## config.mk

```make
export PLATFORM = ihp-sg13g2
export DESIGN_NAME = multicycle_ctrl
export DESIGN_NICKNAME = d
export VERILOG_FILES = /design/src/rtl/multicycle_ctrl.sv
export SDC_FILE = /design/constraint.sdc
export NUM_CORES = 1
export LEC_CHECK = 0
export ABC_AREA = 1
export BUFFER_PORTS_ARGS = -buffer_cell sg13g2_buf_2
export CAP_MARGIN = 20
export CORE_MARGIN = 30
export CORE_UTILIZATION = 48
export DETAILED_ROUTE_END_ITERATION = 10
export PLACE_DENSITY = 0.95
export SLEW_MARGIN = 20
export SYNTH_ARGS = -nofsm -noshare
export SYNTH_HDL_FRONTEND = slang
export SYNTH_SLANG_ARGS = --single-unit
```

## constraint.sdc

```tcl
create_clock -name Clock -period 3.4 [get_ports Clock]
set_clock_uncertainty 0.1 [all_clocks]
set_input_delay 0.34 -clock Clock [delete_from_list [all_inputs] [get_ports Clock]]
set_output_delay 0.34 -clock Clock [all_outputs]
set_load 0.005 [all_outputs]
```

## src/rtl/multicycle_ctrl.sv

```systemverilog
// multicycle_ctrl: control FSM for a multi-cycle MIPS-subset datapath (IF/ID/EX/MEM/WB, HALT on fault).
// Latency: strobes and selects are combinational from State plus the latched class; 3-5 cycles per instruction plus memory waits.
// Backpressure: IF and MEM hold until MemReady; MEM_TIMEOUT consecutive unanswered requests halt the FSM.
//
// Optional feature macro: PERF_CNT_EN builds the CycleCnt/RetireCnt counters.
// When PERF_CNT_EN is not defined, both ports read 0.
//
// Ports:
//   Clock, Reset          rising-edge clock, synchronous active-low reset
//   Opcode, Funct         IR[31:26] and IR[5:0]; Funct is used only for the R-type legality check
//   Zero, MemReady        ALU zero flag, memory access completes this cycle
//   MemReq..PCSource      datapath strobes and mux selects, all forced to 0 while Reset=0
//   State                 IF=0 ID=1 EX=2 MEM=3 WB=4 HALT=7
//   Retire                one-cycle pulse on the last cycle of each instruction
//   Halted, FaultCode     in HALT; 01 illegal opcode/funct, 10 memory timeout
//   CycleCnt, RetireCnt   performance counters, frozen in HALT
module multicycle_ctrl #(
  parameter int MEM_TIMEOUT = 16,
  parameter int CNT_W       = 32
) (
  input  logic             Clock,
  input  logic             Reset,
  input  logic [5:0]       Opcode,
  input  logic [5:0]       Funct,
  input  logic             Zero,
  input  logic             MemReady,
  output logic             MemReq,
  output logic             IorD,
  output logic             MemRead,
  output logic             MemWrite,
  output logic             IRWrite,
  output logic             PCWrite,
  output logic             RegWrite,
  output logic             RegDst,
  output logic             MemtoReg,
  output logic             ALUSrcA,
  output logic [1:0]       ALUSrcB,
  output logic [1:0]       ALUOp,
  output logic [1:0]       PCSource,
  output logic [2:0]       State,
  output logic             Retire,
  output logic             Halted,
  output logic [1:0]       FaultCode,
  output logic [CNT_W-1:0] CycleCnt,
  output logic [CNT_W-1:0] RetireCnt
);

  typedef enum logic [2:0] {
    S_IF   = 3'd0,
    S_ID   = 3'd1,
    S_EX   = 3'd2,
    S_MEM  = 3'd3,
    S_WB   = 3'd4,
    S_HALT = 3'd7
  } state_t;

  typedef enum logic [2:0] {
    C_R    = 3'd0,
    C_LW   = 3'd1,
    C_SW   = 3'd2,
    C_BEQ  = 3'd3,
    C_J    = 3'd4,
    C_ADDI = 3'd5,
    C_ILL  = 3'd6
  } cls_t;

  localparam logic [1:0] FLT_NONE    = 2'b00;
  localparam logic [1:0] FLT_ILLEGAL = 2'b01;
  localparam logic [1:0] FLT_TIMEOUT = 2'b10;

  // Wide enough to hold MEM_TIMEOUT-1, the largest value reached before halting.
  localparam int          TO_W   = (MEM_TIMEOUT > 1) ? $clog2(MEM_TIMEOUT + 1) : 1;
  localparam bit          TO_EN  = (MEM_TIMEOUT > 0);
  localparam logic [31:0] TO_LIM = MEM_TIMEOUT;

  state_t          state, state_nx;
  cls_t            cls, dec_cls;
  logic [1:0]      fault, fault_nx;
  logic [TO_W-1:0] to_cnt;
  logic [31:0]     to_cnt_inc;
  logic            mem_wait;
  logic            to_hit;

  // Raw (pre-reset-gating) control values.
  logic       mem_req, iord, mem_read, mem_write, ir_write, pc_write;
  logic       reg_write, reg_dst, mem_to_reg, alu_src_a, retire;
  logic [1:0] alu_src_b, alu_op, pc_source;

  // Instruction decode; only consumed in ID, where the class gets latched.
  always_comb begin
    dec_cls = C_ILL;
    case (Opcode)
      6'b000000: begin
        if (Funct inside {6'b100000, 6'b100010, 6'b100100, 6'b100101, 6'b101010})
          dec_cls = C_R;
      end
      6'b100011: dec_cls = C_LW;
      6'b101011: dec_cls = C_SW;
      6'b000100: dec_cls = C_BEQ;
      6'b000010: dec_cls = C_J;
      6'b001000: dec_cls = C_ADDI;
      default:   dec_cls = C_ILL;
    endcase
  end

  // A wait cycle is any memory-phase cycle without MemReady; derived from the
  // state directly so the timeout path does not depend on the output logic.
  assign mem_wait   = ((state == S_IF) || (state == S_MEM)) && !MemReady;
  assign to_cnt_inc = 32'(to_cnt) + 32'd1;
  assign to_hit     = TO_EN && mem_wait && (to_cnt_inc == TO_LIM);

  always_comb begin
    state_nx   = state;
    fault_nx   = fault;
    mem_req    = 1'b0;
    iord       = 1'b0;
    mem_read   = 1'b0;
    mem_write  = 1'b0;
    ir_write   = 1'b0;
    pc_write   = 1'b0;
    reg_write  = 1'b0;
    reg_dst    = 1'b0;
    mem_to_reg = 1'b0;
    alu_src_a  = 1'b0;
    alu_src_b  = 2'b00;
    alu_op     = 2'b00;
    pc_source  = 2'b00;
    retire     = 1'b0;

    case (state)
      S_IF: begin
        mem_req   = 1'b1;
        mem_read  = 1'b1;
        alu_src_b = 2'b01;
        ir_write  = MemReady;
        pc_write  = MemReady;
        // MemReady takes priority over a timeout on the same cycle.
        if (MemReady) begin
          state_nx = S_ID;
        end else if (to_hit) begin
          state_nx = S_HALT;
          fault_nx = FLT_TIMEOUT;
        end
      end

      S_ID: begin
        alu_src_b = 2'b11;
        if (dec_cls == C_ILL) begin
          state_nx = S_HALT;
          fault_nx = FLT_ILLEGAL;
        end else begin
          state_nx = S_EX;
        end
      end

      S_EX: begin
        case (cls)
          C_R: begin
            alu_src_a = 1'b1;
            alu_op    = 2'b10;
            state_nx  = S_WB;
          end
          C_LW, C_SW: begin
            alu_src_a = 1'b1;
            alu_src_b = 2'b10;
            state_nx  = S_MEM;
          end
          C_ADDI: begin
            alu_src_a = 1'b1;
            alu_src_b = 2'b10;
            state_nx  = S_WB;
          end
          C_BEQ: begin
            alu_src_a = 1'b1;
            alu_op    = 2'b01;
            pc_source = 2'b01;
            pc_write  = Zero;
            retire    = 1'b1;
            state_nx  = S_IF;
          end
          C_J: begin
            pc_source = 2'b10;
            pc_write  = 1'b1;
            retire    = 1'b1;
            state_nx  = S_IF;
          end
          default: state_nx = S_IF;
        endcase
      end

      S_MEM: begin
        mem_req   = 1'b1;
        iord      = 1'b1;
        mem_read  = (cls == C_LW);
        mem_write = (cls == C_SW);
        if (MemReady) begin
          if (cls == C_LW) begin
            state_nx = S_WB;
          end else begin
            retire   = 1'b1;
            state_nx = S_IF;
          end
        end else if (to_hit) begin
          state_nx = S_HALT;
          fault_nx = FLT_TIMEOUT;
        end
      end

      S_WB: begin
        reg_write  = 1'b1;
        reg_dst    = (cls == C_R);
        mem_to_reg = (cls == C_LW);
        retire     = 1'b1;
        state_nx   = S_IF;
      end

      S_HALT: state_nx = S_HALT;

      default: state_nx = S_IF;
    endcase
  end

  always_ff @(posedge Clock) begin
    if (!Reset) begin
      state  <= S_IF;
      cls    <= C_R;
      fault  <= FLT_NONE;
      to_cnt <= '0;
    end else begin
      state <= state_nx;
      fault <= fault_nx;
      if (state == S_ID)
        cls <= dec_cls;
      // Any state change clears the wait count, so both IF and MEM start fresh.
      if (state_nx != state)
        to_cnt <= '0;
      else if (TO_EN && mem_wait)
        to_cnt <= to_cnt + TO_W'(1);
    end
  end

  // Reset overrides every strobe and select in the same cycle it is asserted.
  assign MemReq    = Reset & mem_req;
  assign IorD      = Reset & iord;
  assign MemRead   = Reset & mem_read;
  assign MemWrite  = Reset & mem_write;
  assign IRWrite   = Reset & ir_write;
  assign PCWrite   = Reset & pc_write;
  assign RegWrite  = Reset & reg_write;
  assign RegDst    = Reset & reg_dst;
  assign MemtoReg  = Reset & mem_to_reg;
  assign ALUSrcA   = Reset & alu_src_a;
  assign ALUSrcB   = Reset ? alu_src_b : 2'b00;
  assign ALUOp     = Reset ? alu_op    : 2'b00;
  assign PCSource  = Reset ? pc_source : 2'b00;
  assign Retire    = Reset & retire;
  assign State     = state;
  assign Halted    = (state == S_HALT);
  assign FaultCode = fault;

`ifdef PERF_CNT_EN
  logic [CNT_W-1:0] cycle_cnt, retire_cnt;

  always_ff @(posedge Clock) begin
    if (!Reset) begin
      cycle_cnt  <= '0;
      retire_cnt <= '0;
    end else if (state != S_HALT) begin
      cycle_cnt <= cycle_cnt + CNT_W'(1);
      if (retire)
        retire_cnt <= retire_cnt + CNT_W'(1);
    end
  end

  assign CycleCnt  = cycle_cnt;
  assign RetireCnt = retire_cnt;
`else
  assign CycleCnt  = '0;
  assign RetireCnt = '0;
`endif

endmodule

```

==> flow_metrics.py, run 1 <==
metrics = {
    "status": {
        "status": "completed",
    },
    "sta": {
        "finalSetupViolations": 0,
        "worstMarginPinSlew_ps": 380,
        "drv_slew": 0,
        "hold_viol": 0,
        "rsz0062_at_grt": "false",
        "maxSlewHeadroom": 0.849,
        "period_share": 0.573,
        "fmax_mhz": 514,
        "tns_ps": 0,
        "drv_fanout": 0,
        "period_minus_slack_ps": 1950,
    },
    "finish": {
        "areaGrowthSynthToFinish_pct": 19.4,
        "layoutNonFillerInstCount": 283,
        "fin_area_um2": 2870,
        "n_antenna_cell": 0,
        "post-route-util": 0.602,
        "layout.nets": 300,
        "drive_above_1_share": 0.223,
    },
    "cts": {
        "cts-htree-levels": 1,
        "cts_tree": "built",
        "cts_buffers": 3,
        "cts_setup_buffers": 0,
        "clock-sinks": 13,
        "clkTransAtPathRegs_ps": 50,
        "clock_latency_ps": 170,
        "root_buffer": "buf_4",
        "post_cts_resized": 0,
        "ctsHoldBuffers": 0,
        "clk_path_buf_depth": 2,
    },
    "global_routing": {
        "grt_pass1_wl_um": 9410,
        "antenna_found_initial": 0,
        "grt-busiest-layer": "Metal2",
        "grt_overflow": 0,
        "globalRoutemetal3Util": 0.0906,
        "grtUsagemetal2": 0.114,
        "grtUsagemetal4": 0,
        "grt_max_degree": 9,
        "grt_pass1_vias": 1263,
        "track_usage": 0.0505,
    },
    "logic_synthesis": {
        "netlist_area_um2": 2410,
        "yosysUniqueCellTypes": 27,
        "syn_avg_cell_area_um2": 10.4,
        "synth-seq-cells": 13,
        "yosysWarnings": 1,
        "ys_seq_area_frac": 0.265,
        "netlist_instances": 231,
    },
    "routing": {
        "drtAntennaViolNets": 0,
        "drc": 0,
        "drtIter0Drc": 59,
        "wl_um": 6690,
        "dr.pass1.iters": 4,
        "routedWlPerCell_um": 23.6,
        "dr_total_vias": 1260,
        "via_per_inst": 4.45,
    },
    "placement": {
        "dp.cells": 279,
        "place_congestion": 0.602,
        "port_buffers": 38,
        "dp_hpwl_um": 6110,
        "dpl-instance-area_um2": 2820,
    },
    "setup_path": {
        "r2r_start": "State[0]",
        "cp.required_ps": 2960,
        "cp.arrival_ps": 1510,
        "worstPathMaxFanout": 7,
        "startpoint_type": "flop",
        "critPathCaptureType": "output pin",
        "crit_type": "reg2out",
        "setup.worst_path.start": "State[1]",
    },
    "floorplanning": {
        "taps": 0,
        "num_io_pins": 103,
        "dieArea_um2": 17100,
        "core-area_um2": 4770,
        "dieWidth_um": 131,
        "std_cell_rows": 18,
        "die_h_um": 131,
        "start_util": 0.505,
    },
    "hold_path": {
        "min_from": "FaultCode[1]",
        "hp-class": "reg2reg",
    },
    "power": {
        "total_power_uw": 461,
        "peakVddDrop_mv": 1.50,
        "powerDensity_nw_per_um2": 160,
        "leakage_nw": 130,
    },
    "flow_run": {
        "maxCapViolCount": 0,
    },
}
## per-stage QoR
stage | hold WS (ps) | setup WS (ps)
CTS | 223 | 1460
global route | 242 | 1300
finish | 219 | 1450
floorplan | 200 | 1980
global placement | 213 | 1760
detailed placement | 209 | 1680
## final timing paths
check,end,slack (ps),cells past startpoint
min,FaultCode[1],220,2
min reg2reg,FaultCode[1],220,2
max reg2reg,to_cnt[1],1890,11
max,PCWrite,1450,9
## routing by layer
| metal | part of all wire | routed length [um] | vias to the layer above |
|---|---|---|---|
| Metal4 | 0.0096 | 64 | 0 |
| Metal5 | 0 | 0 | - |
| Metal3 | 0.50 | 3370 | 18 |
| Metal2 | 0.49 | 3250 | 548 |
| Metal1 | - | - | 694 |
## cell usage after synthesis, drive strengths merged
cell type | instances | share of area
a21oi | 14 | 0.055
nor3 | 13 | 0.055
nand2b | 3 | 0.011
buf | 66 | 0.20
tielo | 1 | 0.0030
nand4 | 1 | 0.0045
nor2 | 34 | 0.12
nand2 | 20 | 0.062
xor2 | 1 | 0.0060
nand3 | 10 | 0.038
nand3b | 1 | 0.0053
tiehi | 1 | 0.0030
dfrbpq | 13 | 0.26
o21ai | 7 | 0.026
xnor2 | 3 | 0.018
inv | 30 | 0.075
and2 | 2 | 0.0075
nor2b | 7 | 0.029
and3 | 1 | 0.0053
nor4 | 3 | 0.014
## critical path, stage by stage (launching register included)
cell and delay (ps):
dfrbpq_1 270, inv_2 50, nor3_1 180, inv_1 100, nor2_1 70, inv_1 70
nor4_1 310, a21oi_1 140, nand2_1 50, buf_2 80
## placed cells by master, fill, tap and decap left out, types with 2 or more instances in the layout
master and count:
nor2_1 24, nor2b_2 2, nor4_1 3, nand3_1 10, dfrbpq_1 13, xnor2_1 3
o21ai_1 7, inv_4 2, nand2_1 19, and2_1 2, tiehi 13, buf_4 3
inv_2 4, nor3_1 11, buf_2 38, nor3_2 2, tielo 64, nand2b_1 3
inv_1 25, nor2b_1 5, nor2_2 10, a21oi_1 13
## area by class of cell
type | instances | area, um^2
Fill cell | 273 | 1900
Multi-Input combinational cell | 120 | 1090
Sequential cell | 13 | 637
Tie cell | 77 | 559
Timing Repair Buffer | 39 | 352
Inverter | 30 | 181
Clock buffer | 3 | 43.5
Clock inverter | 1 | 5.44
## sequential cells by signal, summed over array words and instances, names as in the netlist
signal	flops
FaultCode	2
cls	3
State	3
to_cnt	5
## logic make-up (layout without fill, tap and decap cells)
| group | after synthesis | count (layout) | share of synthesized area |
|---|---|---|---|
| xor gates and xnor gates | 4 | 4 | 0.0241 |
| DFF | 13 | 13 | 0.265 |
| other | 2 | 77 | 0.00603 |
| buffers and inverters | 96 | 73 | 0.275 |
| AOI/OAI and AO/OA | 21 | 21 | 0.0814 |
| and+or+nand+nor | 95 | 95 | 0.349 |
## power by group
part | internal [mW] | switching [mW]
clock | 0.0335 | 0.0329
sequential | 0.231 | 0.0172
combinational | 0.0553 | 0.0911
(Power assumes the default switching activity.)
==> run 2, diff against run 1 <==
Settings changed: ABC_AREA 1 to 0, CORE_UTILIZATION 48 to 41, PLACE_DENSITY 0.95 to 0.89.
Clock period 3.4 ns to 1.7 ns, I/O delays scaled along.
==> flow_metrics.py, run 2 <==
metrics = {
    "global_routing": {
        "track_usage": 0.0493,
        "grt_pass1_wl_um": 10500,
        "grt_pass1_vias": 1473,
        "antenna_found_initial": 0,
        "grt_max_degree": 9,
        "grt_overflow": 0,
    },
    "placement": {
        "port_buffers": 38,
        "place_congestion": 0.573,
        "pre_cts_ws_ps": 317,
        "dp_hpwl_um": 6450,
    },
    "setup_path": {
        "max_stage_delay_ps": 250,
        "cp.arrival_ps": 1300,
        "cp.required_ps": 1430,
        "r2r_slack_ps": 340,
        "startpoint_type": "flop",
        "r2r_cells": 6,
        "crit_type": "reg2out",
        "critical_path.cell_chain": "buf_1 > nor2b_1 > nand2b_1 > nor2_1 > a21oi_1 > nand2b_1 > buf_2",
        "r2r_start": "State[0]",
        "cpMaxStageDelayCell": "dfrbpq_1",
        "worstPathMaxFanout": 7,
        "setup.worst_path.start": "State[1]",
        "rr_endpoint": "to_cnt[1]",
        "critPathCaptureType": "output pin",
        "critical_path.most_common_cell": "nand2b_1",
        "crit_end": "PCWrite",
    },
    "flow_run": {
        "maxCapViolCount": 0,
    },
    "logic_synthesis": {
        "synth-simple-area-share": 0.333,
        "synth_common_cells": "buf_1 (69), nor2_1 (22), nand2b_1 (16)",
        "yosysWarnings": 1,
        "muxShareOfSynthArea": 0,
        "netlist_area_um2": 2610,
        "synth-xor-area-share": 0.0390,
        "synth-seq-cells": 13,
        "ys.flop_type": "dfrbpq_1",
        "netlist_instances": 237,
        "yosysMostFrequentCell": "buf_1",
        "syn_avg_cell_area_um2": 11.0,
        "synth_comb_area_leader": "simple AND/OR/NAND/NOR gates",
        "synth_top_cell_by_area": "dfrbpq_1",
        "ys_top_cells_by_area": "dfrbpq_1 (24%), buf_1 (19%), nor2_1 (6.1%), nand2b_1 (5.6%), a221oi_1 (3.9%)",
        "synth-compound-area-share": 0.136,
        "yosysUniqueCellTypes": 28,
        "synth_top_area_frac": 0.244,
        "ys_seq_area_frac": 0.244,
    },
    "routing": {
        "wl_metal3_um": 3260,
        "via_per_inst": 4.80,
        "drtAntennaViolNets": 0,
        "drtIter0Drc": 77,
        "drc": 0,
        "routedWlPerCell_um": 25.0,
        "topRoutingLayerUsed": "Metal4",
        "route.metal4.wl_um": 110,
        "dr_total_vias": 1396,
        "wl_um": 7270,
        "dr.pass1.iters": 4,
        "wirelength_metal2_um": 3900,
    },
    "status": {
        "status": "completed",
    },
    "cts": {
        "clock_latency_ps": 180,
        "root_buffer": "buf_4",
        "cts-htree-levels": 1,
        "clock-sinks": 13,
        "cts_tree": "built",
        "cts_setup_buffers": 0,
        "cts_buffers": 3,
        "clk_path_buf_depth": 2,
        "clkTransAtPathRegs_ps": 50,
    },
    "finish": {
        "layout.nets": 308,
        "mostFrequentLayoutCells": "tielo (64), buf_2 (38), nor2_1 (22), nand2b_1 (16), nand2_1 (14)",
        "areaGrowthSynthToFinish_pct": 17.0,
        "final_common_cell": "tielo",
        "largest_reg_flops": 5,
        "n_antenna_cell": 0,
        "drive_above_1_share": 0.144,
        "regMostFlops": "to_cnt",
    },
    "hold_path": {
        "min_from": "Reset",
        "hp-class": "in2reg",
    },
    "floorplanning": {
        "taps": 0,
        "dieWidth_um": 140,
        "dieArea_um2": 19500,
        "num_io_pins": 103,
        "core-area_um2": 6290,
        "std_cell_rows": 21,
        "die_h_um": 140,
        "start_util": 0.415,
    },
    "sta": {
        "worstMarginPinSlew_ps": 305,
        "tns_ps": 0,
        "setup_slack_ps": 130,
        "period_share": 0.924,
        "maxSlewHeadroom": 0.878,
        "hold_viol": 0,
        "fmax_mhz": 637,
        "drv_fanout": 0,
        "rsz0062_at_grt": "false",
        "drv_slew": 0,
        "period_minus_slack_ps": 1570,
        "finalSetupViolations": 0,
    },
    "power": {
        "powerDensity_nw_per_um2": 380,
        "leakage_nw": 209,
        "peakVddDrop_mv": 3.62,
    },
}
## run 2: kinds of logic after synthesis
group	after synthesis
other cells	2
buf+inv	83
compound gates	33
flops	13
simple gates	99
xor+xnor	7
## run 2: stage by stage
step                      instances   util  hold WS [ps]  instance area (um^2)  power, mW
after global routing            291  0.485           119                  3050       1.25
after global placement          287  0.476           187                  3000       1.01
after floorplan                 312      -           173                  3150      0.891
after CTS                       291  0.484           105                  3040       1.16
after detailed placement        287  0.476           198                  3000       1.02
final                           291  0.485           104                  3050       1.16
## run 2: worst min path at each step
stage	end	cells after the start	slack, ps
2_1_floorplan	FaultCode[0]	2	170
3_3_place_gp	FaultCode[0]	2	190
3_5_place_dp	FaultCode[0]	2	200
4_1_cts	cls[2]	3	110
5_1_grt	cls[2]	3	120
6_report	cls[2]	3	100
## run 2: what timing repair did
action                                  4_1_cts  5_1_grt
resized for setup                             0        1
endpoints found under the setup margin        0        1
hold buffers                                  0        0
## run 2: per-layer routing
layer   up-vias  global-route usage
Metal1      764                   -
Metal2      605               0.123
Metal3       27              0.0789
Metal4        0                   0
Metal5        -                   0
## run 2: report_power, final
group | switching [mW] | internal [mW]
Clock | 0.0658 | 0.0669
Sequential | 0.0357 | 0.484
Combinational | 0.297 | 0.211
Total | 0.398 | 0.762
## run 2: worst max-delay path: cells and delay by family (launching register included)
kind	cells	cell delay [ps]
compound gates	1	100
buf+inv	2	240
flops	1	250
simple gates	4	530
## run 2: area by class of cell
| class | count | area [um^2] |
|---|---|---|
| inverter | 9 | 49.0 |
| clock buffer | 3 | 43.5 |
| tie | 77 | 559 |
| sequential | 13 | 637 |
| timing repair buffer | 49 | 425 |
| fill | 404 | 3240 |
| multi-input combinational | 139 | 1330 |
| clock inverter | 1 | 5.44 |
==> run 3, diff against run 2 <==
Settings changed: CELL_PAD_IN_SITES_DETAIL_PLACEMENT from default to 1, CELL_PAD_IN_SITES_GLOBAL_PLACEMENT from default to 2, CORE_UTILIZATION 41 to 21, PLACE_DENSITY 0.89 to 0.88.
==> flow_metrics.py, run 3 (synthesized netlist as in run 2, its figures left out) <==
metrics = {
    "power": {
        "seq_power_share": 0.442,
        "swShare": 0.354,
        "internal-power_uw": 765,
        "p_sw_uw": 420,
        "peakVddDrop_mv": 2.64,
        "pwr-share-comb": 0.445,
        "powerDensity_nw_per_um2": 388,
        "clkPwrFrac": 0.113,
        "leakage_nw": 543,
    },
    "cts": {
        "clk_path_buf_depth": 2,
        "root_buffer": "buf_4",
        "cts_setup_buffers": 0,
        "clock-sinks": 13,
        "clkTransAtPathRegs_ps": 50,
        "post_cts_resized": 0,
        "cts-htree-levels": 1,
        "cts_buffers": 3,
        "clock_latency_ps": 180,
        "ctsHoldBuffers": 0,
        "cts_tree": "built",
    },
    "floorplanning": {
        "dieWidth_um": 171,
        "taps": 0,
        "std_cell_rows": 29,
        "die_h_um": 171,
        "dieArea_um2": 29400,
        "core-area_um2": 12200,
        "start_util": 0.215,
        "num_io_pins": 103,
    },
    "setup_path": {
        "r2r_slack_ps": 310,
        "crit_type": "reg2out",
        "r2r_start": "State[1]",
        "cp.required_ps": 1430,
        "startpoint_type": "flop",
        "rr_endpoint": "to_cnt[3]",
        "critPathCaptureType": "output pin",
        "worstPathMaxFanout": 7,
        "cp.arrival_ps": 1220,
        "r2r_cells": 5,
    },
    "global_routing": {
        "grt_max_degree": 9,
        "antenna_found_initial": 0,
        "track_usage": 0.0357,
        "grt_pass1_vias": 1548,
        "grt_overflow": 0,
        "grt_pass1_wl_um": 11400,
    },
    "routing": {
        "drc": 0,
        "drtAntennaViolNets": 0,
        "drtIter0Drc": 47,
        "routedWlPerCell_um": 28.3,
        "dr_total_vias": 1416,
        "via_per_inst": 4.85,
        "dr.pass1.iters": 4,
        "wl_um": 8270,
    },
    "hold_path": {
        "hold_end": "cls[2]",
        "min_from": "Reset",
        "hp-class": "in2reg",
        "min_path_cells": 3,
    },
    "sta": {
        "drv_slew": 0,
        "rsz0062_at_grt": "false",
        "tns_ps": 0,
        "period_minus_slack_ps": 1490,
        "finalSetupViolations": 0,
        "fmax_mhz": 670,
        "drv_fanout": 0,
        "period_share": 0.878,
        "worstMarginPinSlew_ps": 341,
        "maxSlewHeadroom": 0.864,
        "hold_viol": 0,
    },
    "finish": {
        "areaGrowthSynthToFinish_pct": 17.1,
        "final_common_cell": "tielo",
        "post-route-util": 0.251,
        "mostFrequentLayoutCells": "tielo (64), buf_2 (39), nor2_1 (22), nand2b_1 (16), nand2_1 (14)",
        "largest_reg_flops": 5,
        "drive_above_1_share": 0.144,
        "regMostFlops": "to_cnt",
        "multiInputGateArea_um2": 1330,
        "layout.nets": 309,
        "nFillCells": 992,
        "n_antenna_cell": 0,
        "register_area_um2": 637,
    },
    "status": {
        "status": "completed",
    },
    "flow_run": {
        "maxCapViolCount": 0,
    },
    "placement": {
        "port_buffers": 38,
        "dp_hpwl_um": 7430,
        "place_congestion": 0.541,
    },
}
## run 3: changes by cell type in the layout (fill, tap and decap cells not counted), sizes merged
cell | previous run | this run
buf | 52 | 53
## run 3: worst max-delay path by stage
| stage | from | endpoint | slack (ps) | depth (start not counted) |
|---|---|---|---|---|
| global placement | Opcode[3] | to_cnt[3] | 350 | 7 |
| global route | State[0] | Retire | 90 | 7 |
| floorplan | State[1] | to_cnt[3] | 520 | 6 |
| CTS | cls[0] | PCWrite | 200 | 7 |
| detailed placement | Opcode[3] | to_cnt[4] | 270 | 7 |
| finish | cls[0] | PCWrite | 210 | 7 |
## run 3: metal layers
metal   track usage  vias up  wire, um
Metal2       0.0909      644      4750
Metal3       0.0556       10      3470
Metal4            0        0        46
Metal1            -      762         -
Metal5            0        -         0
## run 3: critical path, cell delays in order, from the launching register on
cell,delay (ps)
dfrbpq_1,210
buf_1,150
nor2b_1,230
nand2_1,90
nor2_1,130
a21oi_1,100
nand2b_1,50
buf_2,80
## run 3: through the flow
stage	cells	power [mW]	setup WS [ps]	area, um^2	hold WS, ps
floorplan	312	0.891	522	3150	173
global placement	288	1.04	347	3000	181
detailed placement	288	1.05	273	3000	196
CTS	292	1.19	204	3050	118
global route	292	1.28	93.5	3050	127
finish	292	1.19	208	3050	114
## run 3: power by group through the flow
| stage | sequential (mW) | combinational (mW) | clock (mW) |
|---|---|---|---|
| 5_1_grt | 0.528 | 0.600 | 0.152 |
| 4_1_cts | 0.524 | 0.525 | 0.142 |
| 2_1_floorplan | 0.512 | 0.379 | 0 |
| 3_5_place_dp | 0.530 | 0.523 | 0 |
| 3_3_place_gp | 0.528 | 0.514 | 0 |
| 6_report | 0.525 | 0.528 | 0.134 |
## run 3: final cells by class
class                           instances  share of cell area
Tie cell                               77               0.183
Inverter                                9              0.0160
Timing Repair Buffer                   50               0.142
Multi-Input combinational cell        139               0.434
Clock inverter                          1             0.00178
Sequential cell                        13               0.209
Clock buffer                            3              0.0143
